[config.mk]
export PLATFORM = asap7
export DESIGN_NAME = alu_exec
export DESIGN_NICKNAME = d
export VERILOG_FILES = /design/src/rtl/turtle_pkg.sv /design/src/rtl/alu_mul_seq.sv /design/src/rtl/alu_exec.sv
export SDC_FILE = /design/constraint.sdc
export NUM_CORES = 1
export LEC_CHECK = 0
export ABC_AREA = 1
export BUFFER_PORTS_ARGS = -buffer_cell BUFx2_ASAP7_75t_R
export CORE_ASPECT_RATIO = 0.9
export CORE_MARGIN = 2.5
export CORE_UTILIZATION = 30
export CORNER = BC
export DETAILED_ROUTE_END_ITERATION = 8
export GPL_TIMING_DRIVEN = 0
export SYNTH_ARGS = -nofsm -noshare
export SYNTH_HDL_FRONTEND = slang
export SYNTH_HIERARCHICAL = 1
export SYNTH_MINIMUM_KEEP_SIZE = 0
export SYNTH_SLANG_ARGS = --single-unit
[constraint.sdc]
# times in ps, capacitances in fF
create_clock -name clk -period 280 [get_ports clk]
set_input_delay 56 -clock clk [delete_from_list [all_inputs] [get_ports clk]]
set_output_delay 56 -clock clk [all_outputs]
set_load 2 [all_outputs]
[src/rtl/turtle_pkg.sv]
// Shared TurtleMCU datapath definitions: opcodes, data width, execute FSM
// states and the register-file write-back predicate.
package turtle_pkg;

   localparam int unsigned WIDTH = 8;
   localparam int unsigned OPW   = 4;

   typedef enum logic [3:0] {
      OP_ADD = 4'd0,
      OP_SUB = 4'd1,
      OP_AND = 4'd2,
      OP_OR  = 4'd3,
      OP_XOR = 4'd4,
      OP_SHL = 4'd5,
      OP_SHR = 4'd6,
      OP_MUL = 4'd7,
      OP_ADC = 4'd8,
      OP_CMP = 4'd9,
      OP_MOV = 4'd10,
      OP_NOP = 4'd11
   } op_t;

   typedef enum logic [1:0] {
      ST_IDLE  = 2'd0,
      ST_SHIFT = 2'd1,
      ST_MUL   = 2'd2,
      ST_FIN   = 2'd3
   } state_t;

   // CMP only updates flags and NOP does nothing; every other op writes back.
   function automatic logic writes_rf(op_t op);
      return !(op == OP_CMP || op == OP_NOP);
   endfunction

endpackage

[src/rtl/alu_mul_seq.sv]
// Sequential shift-add multiplier, one partial product per iteration.
// The load cycle performs the first iteration, so WIDTH iterations finish
// after load plus WIDTH-1 steps.
//   clk, rst_n : clock, synchronous active-low reset
//   load_i     : capture operands and run iteration 1
//   step_i     : run the next iteration
//   a_i, b_i   : multiplicand / multiplier
//   prod_o     : full 2*WIDTH product (valid when done_o)
//   done_o     : all iterations complete
module alu_mul_seq #(
   parameter int unsigned WIDTH = 8
) (
   input  logic               clk,
   input  logic               rst_n,
   input  logic               load_i,
   input  logic               step_i,
   input  logic [WIDTH-1:0]   a_i,
   input  logic [WIDTH-1:0]   b_i,
   output logic [2*WIDTH-1:0] prod_o,
   output logic               done_o
);

   localparam int unsigned CNT_W = $clog2(WIDTH + 1);

   logic [WIDTH-1:0]   mcand_q, mcand_d;
   logic [2*WIDTH-1:0] prod_q, prod_d;
   logic [CNT_W-1:0]   cnt_q, cnt_d;

   // One iteration: add multiplicand into the upper half if the current
   // multiplier LSB is set, then shift the whole accumulator right.
   function automatic logic [2*WIDTH-1:0] iter(input logic [2*WIDTH-1:0] p,
                                                input logic [WIDTH-1:0]   m);
      logic [WIDTH:0] s;
      s = {1'b0, p[2*WIDTH-1:WIDTH]} + (p[0] ? {1'b0, m} : {(WIDTH+1){1'b0}});
      return {s, p[WIDTH-1:1]};
   endfunction

   // Next-state for operand, accumulator and iteration count.
   always_comb begin
      mcand_d = mcand_q;
      prod_d  = prod_q;
      cnt_d   = cnt_q;
      if (load_i) begin
         mcand_d = a_i;
         prod_d  = iter({{WIDTH{1'b0}}, b_i}, a_i);
         cnt_d   = CNT_W'(1);
      end else if (step_i) begin
         prod_d  = iter(prod_q, mcand_q);
         cnt_d   = cnt_q + CNT_W'(1);
      end
   end

   always_ff @(posedge clk) begin
      if (!rst_n) begin
         mcand_q <= '0;
         prod_q  <= '0;
         cnt_q   <= '0;
      end else begin
         mcand_q <= mcand_d;
         prod_q  <= prod_d;
         cnt_q   <= cnt_d;
      end
   end

   assign prod_o = prod_q;
   assign done_o = (cnt_q == CNT_W'(WIDTH));

endmodule

[src/rtl/alu_exec.sv]
// TurtleMCU execute stage: single-cycle ALU ops, iterative shifts and
// multiply under a start/busy/done handshake, plus Z/C/N status flags.
//   clk, rst_n        : clock, synchronous active-low reset
//   start, op, a, b   : op request; accepted in IDLE or FIN
//   busy              : multi-cycle op in flight (SHIFT/MUL)
//   done              : one-cycle pulse, result/flags valid
//   result, wb_en     : register-file write data and strobe
//   flag_z/c/n        : status flags
module alu_exec
   import turtle_pkg::*;
#(
   parameter int unsigned WIDTH = turtle_pkg::WIDTH,
   parameter int unsigned OPW   = turtle_pkg::OPW
) (
   input  logic             clk,
   input  logic             rst_n,
   input  logic             start,
   input  logic [OPW-1:0]   op,
   input  logic [WIDTH-1:0] a,
   input  logic [WIDTH-1:0] b,
   output logic             busy,
   output logic             done,
   output logic [WIDTH-1:0] result,
   output logic             wb_en,
   output logic             flag_z,
   output logic             flag_c,
   output logic             flag_n
);

   state_t           state_q;
   logic             busy_q, done_q, wb_en_q;
   logic [WIDTH-1:0] result_q;
   logic             flag_z_q, flag_c_q, flag_n_q;
   logic [WIDTH-1:0] sh_q;
   logic [2:0]       sh_cnt_q;
   logic             sh_dir_q;

   op_t              op_c;
   logic [WIDTH-1:0] res_d;
   logic             c_d;
   logic [WIDTH:0]   ext;
   logic [WIDTH:0]   a_x, b_x;
   logic             is_mul, is_shift, accept;
   logic [WIDTH-1:0] sh_nxt;
   logic             sh_out;
   logic             mul_load, mul_step, mul_done;
   logic [2*WIDTH-1:0] mul_prod;

   // Opcodes 11..15 all behave as NOP.
   always_comb begin
      op_c = OP_NOP;
      if (4'(op) <= 4'(OP_MOV)) op_c = op_t'(4'(op));
   end

   // Single-cycle datapath; shifts by zero pass a through.
   always_comb begin
      a_x   = {1'b0, a};
      b_x   = {1'b0, b};
      ext   = '0;
      res_d = result_q;
      c_d   = flag_c_q;
      case (op_c)
         OP_ADD: begin
            ext   = a_x + b_x;
            res_d = ext[WIDTH-1:0];
            c_d   = ext[WIDTH];
         end
         OP_SUB, OP_CMP: begin
            ext   = a_x - b_x;
            res_d = ext[WIDTH-1:0];
            c_d   = ext[WIDTH];
         end
         OP_ADC: begin
            ext   = a_x + b_x + {{WIDTH{1'b0}}, flag_c_q};
            res_d = ext[WIDTH-1:0];
            c_d   = ext[WIDTH];
         end
         OP_AND:         res_d = a & b;
         OP_OR:          res_d = a | b;
         OP_XOR:         res_d = a ^ b;
         OP_SHL, OP_SHR: res_d = a;
         OP_MOV:         res_d = b;
         default:        ;
      endcase
   end

   assign is_mul   = (op_c == OP_MUL);
   assign is_shift = (op_c == OP_SHL || op_c == OP_SHR) && (b[2:0] != 3'd0);
   assign accept   = start && (state_q == ST_IDLE || state_q == ST_FIN);

   // One-bit shift step; sh_out is the bit leaving the register.
   assign sh_nxt = sh_dir_q ? {1'b0, sh_q[WIDTH-1:1]} : {sh_q[WIDTH-2:0], 1'b0};
   assign sh_out = sh_dir_q ? sh_q[0] : sh_q[WIDTH-1];

   assign mul_load = accept && is_mul;
   assign mul_step = (state_q == ST_MUL) && !mul_done;

   alu_mul_seq #(.WIDTH(WIDTH)) u_mul (
      .clk    (clk),
      .rst_n  (rst_n),
      .load_i (mul_load),
      .step_i (mul_step),
      .a_i    (a),
      .b_i    (b),
      .prod_o (mul_prod),
      .done_o (mul_done)
   );

   // Execute FSM with registered handshake, result and flags.
   always_ff @(posedge clk) begin
      if (!rst_n) begin
         state_q  <= ST_IDLE;
         busy_q   <= 1'b0;
         done_q   <= 1'b0;
         wb_en_q  <= 1'b0;
         result_q <= '0;
         flag_z_q <= 1'b0;
         flag_c_q <= 1'b0;
         flag_n_q <= 1'b0;
         sh_q     <= '0;
         sh_cnt_q <= '0;
         sh_dir_q <= 1'b0;
      end else begin
         done_q  <= 1'b0;
         wb_en_q <= 1'b0;
         case (state_q)
            ST_IDLE, ST_FIN: begin
               state_q <= ST_IDLE;
               if (start) begin
                  if (is_mul) begin
                     busy_q  <= 1'b1;
                     state_q <= ST_MUL;
                  end else if (is_shift) begin
                     sh_q     <= a;
                     sh_cnt_q <= b[2:0];
                     sh_dir_q <= (op_c == OP_SHR);
                     busy_q   <= 1'b1;
                     state_q  <= ST_SHIFT;
                  end else begin
                     state_q <= ST_FIN;
                     done_q  <= 1'b1;
                     wb_en_q <= writes_rf(op_c);
                     if (op_c != OP_NOP) begin
                        if (op_c != OP_CMP) result_q <= res_d;
                        flag_z_q <= (res_d == '0);
                        flag_n_q <= res_d[WIDTH-1];
                        flag_c_q <= c_d;
                     end
                  end
               end
            end
            ST_SHIFT: begin
               if (sh_cnt_q == 3'd1) begin
                  result_q <= sh_nxt;
                  flag_z_q <= (sh_nxt == '0);
                  flag_n_q <= sh_nxt[WIDTH-1];
                  flag_c_q <= sh_out;
                  busy_q   <= 1'b0;
                  done_q   <= 1'b1;
                  wb_en_q  <= 1'b1;
                  state_q  <= ST_FIN;
               end else begin
                  sh_q     <= sh_nxt;
                  sh_cnt_q <= sh_cnt_q - 3'd1;
               end
            end
            ST_MUL: begin
               if (mul_done) begin
                  result_q <= mul_prod[WIDTH-1:0];
                  flag_z_q <= (mul_prod[WIDTH-1:0] == '0);
                  flag_n_q <= mul_prod[WIDTH-1];
                  flag_c_q <= |mul_prod[2*WIDTH-1:WIDTH];
                  busy_q   <= 1'b0;
                  done_q   <= 1'b1;
                  wb_en_q  <= 1'b1;
                  state_q  <= ST_FIN;
               end
            end
            default: state_q <= ST_IDLE;
         endcase
      end
   end

   assign busy   = busy_q;
   assign done   = done_q;
   assign wb_en  = wb_en_q;
   assign result = result_q;
   assign flag_z = flag_z_q;
   assign flag_c = flag_c_q;
   assign flag_n = flag_n_q;

endmodule
[asap7_excerpts/config.mk]
# From asap7/config.mk (excerpt)
# A value set with ?= is a default, which the design's own settings replace.
export DONT_USE_CELLS          = *x1p*_ASAP7* *xp*_ASAP7*
export DONT_USE_CELLS          += SDF* ICG*
export PLACE_DENSITY ?= 0.60
export MIN_ROUTING_LAYER       ?= M2
export MIN_CLK_ROUTING_LAYER   ?= M4
export MAX_ROUTING_LAYER       ?= M7
[asap7_excerpts/tech.lef]
# From asap7/lef/asap7_tech_1x_201209.lef (excerpt)
LAYER M1
  TYPE ROUTING ;
  DIRECTION VERTICAL ;
  PITCH 0.036 ;
  WIDTH 0.018 ;
END M1
LAYER M2
  TYPE ROUTING ;
  DIRECTION HORIZONTAL ;
  WIDTH 0.018 ;
  PITCH 0.045 0.036 ;
END M2
LAYER M3
  TYPE ROUTING ;
  DIRECTION VERTICAL ;
  PITCH 0.036 ;
  WIDTH 0.018 ;
END M3
LAYER M4
  TYPE ROUTING ;
  DIRECTION HORIZONTAL ;
  PITCH 0.048 ;
  WIDTH 0.024 ;
END M4
LAYER M5
  TYPE ROUTING ;
  DIRECTION VERTICAL ;
  PITCH 0.048 ;
  WIDTH 0.024 ;
END M5
LAYER M6
  TYPE ROUTING ;
  DIRECTION HORIZONTAL ;
  PITCH 0.064 ;
  WIDTH 0.032 ;
END M6
LAYER M7
  TYPE ROUTING ;
  DIRECTION VERTICAL ;
  PITCH 0.064 ;
  WIDTH 0.032 ;
  TYPE ROUTING ;
  DIRECTION VERTICAL ;
END M7
# From asap7/lef/asap7sc7p5t_28_R_1x_220121a.lef (excerpt)
SITE asap7sc7p5t
  CLASS CORE ;
  SIZE 0.054 BY 0.270 ;
END asap7sc7p5t
[asap7_excerpts/setRC.tcl]
# From asap7/setRC.tcl (excerpt)
# Resistance in kohm and capacitance in fF, per um of wire. Final timing uses extracted values instead.
set_layer_rc -layer M2 -resistance 4.62311E-02 -capacitance 1.84542E-01
set_layer_rc -layer M3 -resistance 3.63251E-02 -capacitance 1.53955E-01
set_layer_rc -layer M4 -resistance 2.03083E-02 -capacitance 1.89434E-01
set_layer_rc -layer M5 -resistance 1.93005E-02 -capacitance 1.71593E-01
set_layer_rc -layer M6 -resistance 1.18619E-02 -capacitance 1.76146E-01
set_layer_rc -layer M7 -resistance 1.25311E-02 -capacitance 1.47030E-01
set_wire_rc -signal -resistance 3.23151E-02 -capacitance 1.73323E-01
set_wire_rc -clock -resistance 5.13971E-02 -capacitance 1.44549E-01
[asap7_excerpts/cells.lib]
/* An excerpt, not the whole library; the values are those that the flow read. It holds, for a
   selection of cell families, the type with the most instances after synthesis (run 1). Some cells
   of the worst setup path after synthesis (run 1) are included. Delay tables are given for some
   arcs of that path. All files have the units and conditions of the first. Everything else is left
   out. */
/* asap7/lib/NLDM/asap7sc7p5t_AO_RVT_FF_nldm_211120.lib.gz */
library (asap7sc7p5t_AO_RVT_FF_nldm_211120) {
  delay_model : table_lookup;
  capacitive_load_unit (1,ff);
  leakage_power_unit : "1pW";
  time_unit : "1ps";
  voltage_unit : "1V";
  nom_temperature : 0;
  nom_voltage : 0.77;
  operating_conditions (PVT_0P77V_0C) {
    process : 1;
    temperature : 0;
    voltage : 0.77;
  }
  lu_table_template (delay_template_7x7_x1) {
    variable_1 : input_net_transition;
    variable_2 : total_output_net_capacitance;
  }
  cell (AOI21x1_ASAP7_75t_R) {
    area : 0.11664;
    leakage_power () {
      value : 80.7926;
    }
    pin (Y) {
      direction : output;
      function : "(!A1 * !B) + (!A2 * !B)";
      max_capacitance : 23.04;
      timing () {
        related_pin : "A2";
        timing_sense : negative_unate;
        timing_type : combinational;
        cell_fall (delay_template_7x7_x1) {
          index_1 ("5, 10, 20, 40, 80, 160, 320");
          index_2 ("0.36, 0.72, 1.44, 2.88, 5.76, 11.52, 23.04");
          values ( \
            "5.28739, 6.04325, 7.53782, 10.4532, 16.2292, 27.7124, 50.6482", \
            "6.09042, 6.92913, 8.51255, 11.4528, 17.2284, 28.7081, 51.6415", \
            "7.27869, 8.257, 10.0469, 13.3079, 19.2672, 30.7599, 53.7138", \
            "8.80713, 10.0276, 12.2812, 16.0728, 22.8223, 34.6304, 57.8211", \
            "10.6259, 12.1806, 15.0858, 19.9442, 28.0086, 41.7777, 65.9898", \
            "12.4408, 14.5163, 18.3379, 24.6605, 35.0639, 52.0002, 79.5006", \
            "13.6855, 16.3585, 21.3921, 29.8121, 43.5337, 65.3478, 99.3846" \
          );
        }
      }
    }
    pin (A1) {
      direction : input;
      capacitance : 1.23979;
      rise_capacitance : 1.22328;
      fall_capacitance : 1.23979;
    }
    pin (A2) {
      direction : input;
      capacitance : 1.08977;
      rise_capacitance : 1.08884;
      fall_capacitance : 1.08977;
    }
    pin (B) {
      direction : input;
      capacitance : 1.24162;
      rise_capacitance : 1.24162;
      fall_capacitance : 1.23913;
    }
  }
}
/* asap7/lib/NLDM/asap7sc7p5t_INVBUF_RVT_FF_nldm_220122.lib.gz */
library (asap7sc7p5t_INVBUF_RVT_FF_nldm_211120) {
  cell (INVx1_ASAP7_75t_R) {
    area : 0.04374;
    leakage_power () {
      value : 32.6162;
    }
    pin (Y) {
      direction : output;
      function : "!A";
      max_capacitance : 46.08;
    }
    pin (A) {
      direction : input;
      capacitance : 0.683716;
      rise_capacitance : 0.683678;
      fall_capacitance : 0.683716;
    }
  }
}
/* asap7/lib/NLDM/asap7sc7p5t_SIMPLE_RVT_FF_nldm_211120.lib.gz */
library (asap7sc7p5t_SIMPLE_RVT_FF_nldm_250407) {
  lu_table_template (delay_template_7x7) {
    variable_1 : input_net_transition;
    variable_2 : total_output_net_capacitance;
  }
  cell (NAND2x1_ASAP7_75t_R) {
    area : 0.08748;
    cell_leakage_power : 73.0228;
    leakage_power () {
      value : 73.0228;
    }
    pin (Y) {
      direction : output;
      function : "(!A) + (!B)";
      max_capacitance : 46.08;
    }
    pin (A) {
      direction : input;
      capacitance : 1.07898;
      rise_capacitance : 1.07898;
      fall_capacitance : 1.04531;
    }
    pin (B) {
      direction : input;
      capacitance : 1.08055;
      rise_capacitance : 1.07894;
      fall_capacitance : 1.08055;
    }
  }
  cell (NAND3x2_ASAP7_75t_R) {
    area : 0.2916;
    pin (Y) {
      direction : output;
      function : "(!A) + (!B) + (!C)";
      max_capacitance : 92.16;
      timing () {
        related_pin : "A";
        timing_sense : negative_unate;
        timing_type : combinational;
        cell_rise (delay_template_7x7) {
          index_1 ("5, 10, 20, 40, 80, 160, 320");
          index_2 ("1.44, 2.88, 5.76, 11.52, 23.04, 46.08, 92.16");
          values ( \
            "7.392, 9.57676, 13.6905, 21.5681, 37.0275, 67.7513, 129.097", \
            "8.98486, 11.1313, 15.2641, 23.216, 38.7518, 69.5128, 130.896", \
            "11.4915, 14.1875, 18.5609, 26.5269, 42.152, 73.013, 134.404", \
            "15.1197, 18.5901, 24.2868, 33.3329, 49.006, 79.9478, 141.451", \
            "20.6419, 25.1216, 32.5925, 44.3889, 62.7977, 93.9274, 155.492", \
            "29.4331, 35.2642, 44.9796, 60.3432, 84.5317, 121.562, 183.823", \
            "43.946, 51.5119, 64.055, 84.3568, 116.005, 164.605, 239.102" \
          );
        }
      }
    }
    pin (A) {
      direction : input;
      capacitance : 2.8911;
      rise_capacitance : 2.88096;
      fall_capacitance : 2.8911;
    }
    pin (B) {
      direction : input;
      capacitance : 2.82094;
      rise_capacitance : 2.82094;
      fall_capacitance : 2.73117;
    }
    pin (C) {
      direction : input;
      capacitance : 2.6173;
      rise_capacitance : 2.6173;
      fall_capacitance : 2.52003;
    }
  }
  cell (NOR2x1_ASAP7_75t_R) {
    area : 0.08748;
    cell_leakage_power : 45.8729;
    leakage_power () {
      value : 45.8729;
    }
    pin (Y) {
      direction : output;
      function : "(!A * !B)";
      max_capacitance : 46.08;
    }
    pin (A) {
      direction : input;
      capacitance : 1.08944;
      rise_capacitance : 1.05275;
      fall_capacitance : 1.08944;
    }
    pin (B) {
      direction : input;
      capacitance : 1.10419;
      rise_capacitance : 1.10419;
      fall_capacitance : 1.10223;
    }
  }
}
* Use of the excerpt's cells after synthesis (run 1)
** Cells by type
- INVx1 :: number 121, total area 5.293 um^2
- NAND2x1 :: number 77, total area 6.736 um^2
- AOI21x1 :: number 73, total area 8.515 um^2
- NOR2x1 :: number 69, total area 6.036 um^2
- NAND3x2 :: number 1, total area 0.292 um^2
- other types (38) :: number 412, total area 55.696 um^2
- all cells :: number 753, total area 82.567 um^2

* Worst setup path after synthesis (run 1), arc by arc
OpenSTA, ideal clock, no wires.
** Start of the path
- Path kind :: input to register
- Input arrival :: 56.0 ps
** Arcs
- BUFx3 :: timing arc A->Y, transitions fall->fall, input transition 0.0 ps, fanout 6, load capacitance 6.35 fF, cell delay 15.4 ps
- AND2x4 :: timing arc A->Y, transitions fall->fall, input transition 13.7 ps, fanout 5, load capacitance 5.82 fF, cell delay 19.5 ps
- FAx1 :: timing arc CI->CON, transitions fall->rise, input transition 10.7 ps, fanout 4, load capacitance 4.92 fF, cell delay 37.3 ps
- XOR2x1 :: timing arc B->Y, transitions rise->rise, input transition 70.7 ps, fanout 3, load capacitance 4.25 fF, cell delay 31.6 ps
- NOR2x2 :: timing arc B->Y, transitions rise->fall, input transition 38.2 ps, fanout 2, load capacitance 2.06 fF, cell delay 12.5 ps
- OAI21x1 :: timing arc B->Y, transitions fall->rise, input transition 14.6 ps, fanout 3, load capacitance 4.38 fF, cell delay 12.7 ps
- NOR2x2 :: timing arc B->Y, transitions rise->fall, input transition 32.1 ps, fanout 3, load capacitance 5.05 fF, cell delay 17.2 ps
- NAND3x2 :: timing arc A->Y, transitions fall->rise, input transition 20.2 ps, fanout 3, load capacitance 4.27 fF, cell delay 16.4 ps
- INVx3 :: timing arc A->Y, transitions rise->fall, input transition 24.3 ps, fanout 1, load capacitance 2.22 fF, cell delay 7.6 ps
- NAND2x2 :: timing arc B->Y, transitions fall->rise, input transition 9.2 ps, fanout 2, load capacitance 2.33 fF, cell delay 9.0 ps
- AOI21x1 :: timing arc A1->Y, transitions rise->fall, input transition 13.7 ps, fanout 2, load capacitance 2.60 fF, cell delay 12.7 ps
- INVx2 :: timing arc A->Y, transitions fall->rise, input transition 17.4 ps, fanout 1, load capacitance 1.09 fF, cell delay 7.1 ps
- AOI21x1 :: timing arc A2->Y, transitions rise->fall, input transition 8.1 ps, fanout 2, load capacitance 2.18 fF, cell delay 9.6 ps
- AOI21x1 :: timing arc A2->Y, transitions fall->rise, input transition 16.6 ps, fanout 1, load capacitance 0.62 fF, cell delay 9.7 ps
** End of the path
- Arrival :: 274.1 ps
- Required time :: 264.8 ps
- Setup slack :: -9.3 ps

==> results.cfg, run 1 <==
[sta]
slew_viol_final = 0
finalSetupViolCount = 0
fin_ws_ps = 15.28
timing_hold_violations_final = 0
max_freq_mhz = 3778
finalCritPeriodShare = 0.9454
tightest_slew_ps = 77.58
rsz0062_at_grt = no
fin_skew_ps = 3.004
finalCriticalPeriod_ps = 264.7
whs_ps = 34.68
max_slew_margin = 0.7576

[synthesis]
synth-seq-cells = 56
synth_nets = 780
syn_area_um2 = 82.57
yosysMostFrequentCell = INVx1
avgSynthCellArea_um2 = 0.1097
yosys-top-cells-area = DFFHQNx1 20%, AOI21x1 10%, NAND2x1 8.2%, NOR2x1 7.3%, AO21x1 6.7%
synth.top_cell.area_share = 0.1978
yosys.area.top_type = DFFHQNx1
synth-seq-area-share = 0.1978
syn_inst = 753
synthArstFlopShare = 0
yosys_warnings = 33
synth_flop_cell = DFFHQNx1
yosysUniqueCellTypes = 43
synth_common_cells = 121 x INVx1, 77 x NAND2x1, 73 x AOI21x1

[status]
outcome = finished, final reports clean

[detailed_routing]
routed-wl-m3_um = 870
routed-via-count = 6388
drt-initial-drc-count = 122
via_per_inst = 7.035
drc = 0
dr_wl_m4_um = 207
postRouteWirelength_um = 2065
ant_nets = 0
firstDrtPassIters = 4
wl_m2_um = 936
wire_per_inst_um = 2.274

[floorplan]
row_count = 57
die_h_um = 20.74
chipWidth_um = 22.49
ioPinCount = 37
start_util = 0.3076
die_area_um2 = 466.3
core_um2 = 268.4

[clock_tree]
h-tree-depth = 2
cts_root_buf = BUFx4
cts.sinks = 56
clk_latency_ps = 46
numCtsBuffers = 5
tritoncts = done
clk_pin_slew_ps = 23
cts_buffer_depth = 2

[grt]
grt_pass1_vias = 5674
grt_usage = 0.05294
overflow = 0
grt_pass1_wl_um = 3153
grt_max_degree = 16

[critical_path]
ff2ff_setup_slack_ps = 19
critPathKind = in2reg
cp-start-kind = input pin
crit_path_end_kind = flop
arrival_ps = 311
worst-path-max-fanout = 6
cp.required_ps = 326

[placed_design]
place.gp.congestion = 0.5672
pre_cts_ws_ps = -50.01
hpwlAfterDp_um = 1696
numPortBuffers = 31

[pwr]
peakVddDrop_v = 0.005259
leakagePower_nw = 56.85
power_density_nw_per_um2 = 19010

[cells_and_area]
final_util = 0.3341
num_antenna_cells = 0
drive_gt1_frac = 0.2632
syn_to_final_growth_pct = 8.634
final_nets = 820

[run]
drv_cap = 0

[worst_hold_path]
hp-class = in2reg
worst max-delay path: stages:
cell and delay [ps]:
BUFx2 16, BUFx12f 16, AND2x4 20, FAx1 65, INVx1 20, OAI21x1 11, NAND2x1 12, AOI21x1 10
NAND3x1 15, NOR3x1 16, NAND2x1 12, NOR3x1 13, NAND3x1 15, AOI21x1 8
stage by stage:
step	cell area, um2	power (W)	setup TNS [ps]	instances
6_report	89.70	0.001705	0	908
4_1_cts	89.40	0.001703	0	906
3_5_place_dp	88.49	0.001546	-549.8	898
3_3_place_gp	88.49	0.001543	-536.9	898
5_1_grt	89.70	0.001772	0	908
2_1_floorplan	82.90	0.001383	-15.01	753
per-layer routing:
layer,vias up,GRT usage,share of wire
M1,2528,-,-
M2,3483,0.1400,0.45
M3,347,0.09128,0.42
M4,28,0.01728,0.10
M5,2,0.009411,0.024
M6,0,0,0
M7,-,0,0
path summary, 6_finish.rpt:
check,from,cells after the start,end
worst min register to register,u_mul/cnt_q[3],1,u_mul/cnt_q[3]
worst max register to register,state_q[0],11,u_mul/cnt_q[3]
worst max-delay path,a[0],14,flag_z
worst min-delay path,a[4],3,u_mul/mcand_q[4]
flip-flops by register name (all words and copies together), names as in the netlist, 2 cells and up:
name           count
result             8
sh_cnt_q           3
sh_q               8
state_q            2
u_mul/cnt_q        4
u_mul/mcand_q      8
u_mul/prod_o      16
power by group:
part           internal [W]  switching [W]  total, W
clock network     0.0000611       0.000100  0.000161
registers          0.000450      0.0000649  0.000515
logic              0.000430       0.000599   0.00103
total              0.000941       0.000764   0.00171
cells by family after synthesis:
logic type               after synthesis  synth area share
buffers and inverters                169            0.1132
XOR/XNOR                              21           0.04114
adder cells (fa/ha/maj)                6           0.01307
AO/OA/AOI/OAI                        248            0.3330
AND/OR/NAND/NOR                      253            0.3018
flip-flops                            56            0.1978
area by class of cell:
class / count / area (um2)
multi-input combinational: 528 / 57.05
buffer: 35 / 3.674
tap: 114 / 3.324
clock buffer: 8 / 0.7727
timing repair buffer: 33 / 2.435
fill: 1306 / 178.7
inverter: 134 / 6.109
sequential: 56 / 16.33
cells in the final DEF, fill, tap and decap left out, types with 27 or more instances in the layout:
| master | instances |
|---|---|
| OAI21x1 | 40 |
| AND2x2 | 27 |
| AO21x1 | 63 |
| INVx1 | 118 |
| OA21x2 | 39 |
| AOI21x1 | 73 |
| NOR2x1 | 67 |
| DFFHQNx1 | 56 |
| BUFx2 | 49 |
| NAND2x1 | 76 |
timing repair:
action                     4_1_cts  5_1_grt
gates cloned                     0        0
gates resized for setup          4        5
setup buffers                    0        2
pin swaps                        0        1
hold buffers                     0        0
setup endpoints to repair       19       20
Power figures use the tool's default switching activity.
==> run 2: changes to the inputs <==
--- a/config.mk
+++ b/config.mk
@@ -9,10 +9,12 @@
 export BUFFER_PORTS_ARGS = -buffer_cell BUFx2_ASAP7_75t_R
 export CORE_ASPECT_RATIO = 0.9
 export CORE_MARGIN = 2.5
-export CORE_UTILIZATION = 30
+export CORE_UTILIZATION = 56
 export CORNER = BC
 export DETAILED_ROUTE_END_ITERATION = 8
 export GPL_TIMING_DRIVEN = 0
+export PLACE_DENSITY = 0.79
+export SKIP_CTS_REPAIR_TIMING = 1
 export SYNTH_ARGS = -nofsm -noshare
 export SYNTH_HDL_FRONTEND = slang
 export SYNTH_HIERARCHICAL = 1
==> results.cfg, run 2 (same netlist as run 1, synthesis figures left out) <==
[grt]
grt_max_degree = 18
grt_usage = 0.07782
grt_pass1_vias = 5973
overflow = 0
grt_pass1_wl_um = 2988

[critical_path]
cp_cell_sequence = INVx1 > NAND2x2 > INVx1 > NOR2x2 > BUFx4f > AND3x1 > BUFx3 > BUFx3 > NOR2x1 > AO22x1 > AO21x1 > AND2x2
timing.rr.start = state_q[0]
startpoint = state_q[0]
arrival_ps = 315
crit_path_end_kind = flop
reg2reg_depth = 12
critPathKind = reg2reg
critPathSlowestCell = DFFHQNx1
worst-path-max-fanout = 10
cp-start-kind = flop
cp.required_ps = 326
cpPeakStageDelay_ps = 39

[sta]
fin_ws_ps = 10.75
finalCriticalPeriod_ps = 269.2
fin_skew_ps = 3.237
whs_ps = 32.84
max_slew_margin = 0.7497
slew_viol_final = 0
finalSetupViolCount = 0
finalCritPeriodShare = 0.9616
rsz0062_at_grt = no
tightest_slew_ps = 80.11
max_freq_mhz = 3714
setup-tns-final_ps = 0
timing_hold_violations_final = 0

[detailed_routing]
ant_nets = 0
drt-initial-drc-count = 148
routed-via-count = 6538
wire_per_inst_um = 2.212
drc = 0
firstDrtPassIters = 6
postRouteWirelength_um = 1942
via_per_inst = 7.446

[cells_and_area]
num_antenna_cells = 0
final_nets = 822
drive_gt1_frac = 0.2638
final_cell_mix = 119 x INVx1, 76 x NAND2x1, 73 x AOI21x1
mostFrequentLayoutCell = INVx1
largest_reg_flops = 16
syn_to_final_growth_pct = 7.716

[floorplan]
chipWidth_um = 17.80
ioPinCount = 37
start_util = 0.5853
core_um2 = 141.1
die_area_um2 = 294.0
die_h_um = 16.52
row_count = 41

[pwr]
leakagePower_nw = 57.08
power_density_nw_per_um2 = 19260
peakVddDrop_v = 0.007685

[placed_design]
pre_cts_ws_ps = -45.47
place.gp.congestion = 0.6117
hpwlAfterDp_um = 1613
numPortBuffers = 31

[clock_tree]
cts.sinks = 56
cts_root_buf = BUFx4
numCtsBuffers = 5
clk_latency_ps = 46
cts_buffer_depth = 2
clk_pin_slew_ps = 24
tritoncts = done
h-tree-depth = 2

[worst_hold_path]
hp-class = in2reg
min_from = a[4]
min_delay_path_depth = 3

[status]
outcome = finished, final reports clean

[run]
drv_cap = 0
run 2: cell types whose count changed in the layout (fill, tap and decap cells not counted):
cell | before | now
BUFx2 | 49 | 47
INVx3 | 1 | 2
INVx6 | 0 | 1
BUFx3 | 11 | 14
INVx1 | 118 | 119
BUFx4f | 3 | 2
INVx2 | 15 | 14
run 2: power breakdown:
group	leakage [nW]	internal (W)	switching, W
Combinational	47.4	0.000436	0.000603
Sequential	9.15	0.000450	0.0000654
Clock	0.571	0.0000535	0.000105
run 2: cell type report:
class | instances | area (um2)
multi-input cells | 528 | 57.05
fillers | 774 | 52.14
flip-flops and latches | 56 | 16.33
inverters | 134 | 6.094
plain buffers | 35 | 3.689
repair buffers | 35 | 2.610
well taps | 82 | 2.391
clock buffers | 6 | 0.5832
clock inverters | 2 | 0.1895
run 2: path summary, 6_finish.rpt:
check	to	slack [ps]
worst max-delay path	u_mul/prod_o[6]	11
worst max register to register	u_mul/prod_o[6]	11
worst min register to register	u_mul/cnt_q[3]	41
worst min-delay path	u_mul/mcand_q[4]	33
run 2: routing by layer:
metal,vias to the layer above,track usage,routed length [um]
M7,-,0,0
M6,0,0,0
M5,0,0.01115,38
M4,32,0.02327,253
M3,473,0.1573,910
M2,3502,0.1829,740
M1,2531,-,-
run 2: per-stage QoR:
step | total power, W | area (um2) | std cells | util
floorplan | 0.001383 | 82.90 | 753 | -
global placement | 0.001527 | 87.55 | 866 | 0.6206
detailed placement | 0.001540 | 87.55 | 866 | 0.6206
CTS | 0.001687 | 88.33 | 874 | 0.6261
global route | 0.001766 | 88.94 | 878 | 0.6304
finish | 0.001713 | 88.94 | 878 | 0.6304
run 2: critical path, delay by kind of cell, from the launching register on:
family | cells | cell delay (ps)
buffers and inverters | 5 | 101
and+or+nand+nor | 5 | 87
DFF | 1 | 39
AOI/OAI and AO/OA | 2 | 36
==> run 3: changes to the inputs <==
--- a/config.mk
+++ b/config.mk
@@ -14,9 +14,10 @@
 export DETAILED_ROUTE_END_ITERATION = 8
 export GPL_TIMING_DRIVEN = 0
 export PLACE_DENSITY = 0.79
-export SKIP_CTS_REPAIR_TIMING = 1
+export REMOVE_ABC_BUFFERS = 1
 export SYNTH_ARGS = -nofsm -noshare
 export SYNTH_HDL_FRONTEND = slang
 export SYNTH_HIERARCHICAL = 1
 export SYNTH_MINIMUM_KEEP_SIZE = 0
 export SYNTH_SLANG_ARGS = --single-unit
+export TNS_END_PERCENT = 5
==> results.cfg, run 3 (same netlist as run 1, synthesis figures left out) <==
[critical_path]
critPathSlowestCell = FAx1
startpoint = b[0]
reg2reg_depth = 9
timing.rr.start = state_q[1]
cp_cell_sequence = BUFx3 > AND2x4 > FAx1 > INVx1 > OAI21x1 > NAND2x1 > AOI21x1 > NAND3x1 > NOR3x1 > NAND2x1 > NOR3x1 > NAND3x1 > AOI21x1
crit_path_end_kind = flop
cp.required_ps = 326
crit_path_end = flag_z
worst-path-max-fanout = 14
arrival_ps = 323
r2r-end = u_mul/prod_o[10]
ff2ff_setup_slack_ps = 6
cpPeakStageDelay_ps = 76
critPathKind = in2reg
cp-start-kind = input pin

[grt]
grt_usage = 0.07683
grt_pass1_vias = 5697
grt_max_degree = 36
grt_pass1_wl_um = 2948
overflow = 0

[worst_hold_path]
hp-class = in2reg

[status]
outcome = finished, final reports clean

[sta]
finalCriticalPeriod_ps = 277.0
fin_skew_ps = 3.473
finalCritPeriodShare = 0.9892
max_slew_margin = 0.6103
tightest_slew_ps = 124.7
finalSetupViolCount = 0
slew_viol_final = 0
max_freq_mhz = 3610
rsz0062_at_grt = yes
timing_hold_violations_final = 0

[placed_design]
numPortBuffers = 36
place.gp.congestion = 0.6048
dpl-instance-area_um2 = 84.30
hpwlAfterDp_um = 1518

[cells_and_area]
drive_gt1_frac = 0.2363
ff_latch_area_um2 = 16.33
final_nets = 792
num_antenna_cells = 0
largest_reg_flops = 16
nFillCells = 755
final_cell_mix = 118 x INVx1, 76 x NAND2x1, 73 x AOI21x1
syn_to_final_growth_pct = 4.873
fin_area_um2 = 86.59
multiInputGateArea_um2 = 57.18
mostFrequentLayoutCell = INVx1

[detailed_routing]
routed-via-count = 6620
ant_nets = 0
firstDrtPassIters = 4
drc = 0
drt-initial-drc-count = 96
postRouteWirelength_um = 1909
via_per_inst = 7.807
wire_per_inst_um = 2.251

[floorplan]
core_um2 = 141.1
die_area_um2 = 294.0
row_count = 41
ioPinCount = 37
chipWidth_um = 17.80
start_util = 0.5853
die_h_um = 16.52

[pwr]
total_power_w = 0.001741
power_density_nw_per_um2 = 20100
peakVddDrop_v = 0.005593
leakagePower_nw = 54.36

[clock_tree]
clk_latency_ps = 46
cts.sinks = 56
tritoncts = done
numCtsBuffers = 5
holdBufCountCts = 0
cts_root_buf = BUFx4
cts_buffer_depth = 2
h-tree-depth = 2
clk_pin_slew_ps = 24

[run]
drv_cap = 0
==> run 3: cell types whose count changed in the layout (fill, tap and decap cells not counted), sizes merged <==
cell / change
INV: -2
BUF: -29
CKINVDC: +1
==> run 3: layout make-up <==
| cell class | count | area share |
|---|---|---|
| Timing Repair Buffer | 40 | 0.03519 |
| Inverter | 134 | 0.07089 |
| Clock buffer | 7 | 0.01364 |
| Sequential cell | 56 | 0.1886 |
| Multi-Input combinational cell | 528 | 0.6604 |
| Tap cell | 82 | 0.02761 |
| Clock inverter | 1 | 0.003704 |
==> run 3: power by group <==
part | switching (W) | leakage [nW] | internal (W) | total [W]
registers | 0.0000664 | 9.15 | 0.000450 | 0.000517
clock network | 0.000108 | 1.16 | 0.000118 | 0.000226
logic | 0.000595 | 44.0 | 0.000403 | 0.000998
total | 0.000769 | 54.4 | 0.000972 | 0.00174
==> run 3: how the worst min path moves through the flow <==
stage,slack [ps],endpoint,depth (start not counted),start
2_1_floorplan,40,u_mul/cnt_q[3],1,u_mul/cnt_q[3]
3_3_place_gp,41,u_mul/cnt_q[3],1,u_mul/cnt_q[3]
3_5_place_dp,41,u_mul/cnt_q[3],1,u_mul/cnt_q[3]
4_1_cts,39,sh_q[0],3,a[0]
5_1_grt,36,u_mul/prod_o[14],3,b[0]
6_report,37,u_mul/prod_o[14],3,b[0]
==> run 3: metrics by stage <==
step                      hold slack, ps  setup TNS [ps]    util  setup WS [ps]  instances
after floorplan                    39.86           -2380       -         -105.3        718
after global placement             40.71           -4983  0.5976         -169.9        836
after detailed placement           41.39           -5291  0.5976         -177.2        836
after CTS                          38.73         -0.7755  0.6112        -0.7755        845
after global routing               35.86          -6.379  0.6138         -3.487        848
final                              37.14               0  0.6138          3.011        848
==> run 3: worst max-delay path, delay by kind of cell <==
kind	cells	cell delay (ps)
buf+inv	2	43
compound gates	3	29
simple gates	7	112
fa+ha+maj	1	76
==> run 3: timing repair <==
item / 4_1_cts / 5_1_grt
setup buffers: 1 / 3
endpoints found under the hold margin: 0 / 0
pin swaps: 0 / 4
gates resized for setup: 8 / 3
endpoints found under the setup margin: 54 / 16
==> run 3: routing by layer <==
| layer | wire [um] | global-route usage | up-vias | part of all wire |
|---|---|---|---|---|
| M7 | 0 | 0 | - | 0 |
| M6 | 0 | 0 | 0 | 0 |
| M5 | 19 | 0.008082 | 0 | 0.010 |
| M4 | 293 | 0.02945 | 29 | 0.15 |
| M3 | 867 | 0.1443 | 545 | 0.45 |
| M2 | 728 | 0.1894 | 3577 | 0.38 |
| M1 | - | - | 2469 | - |
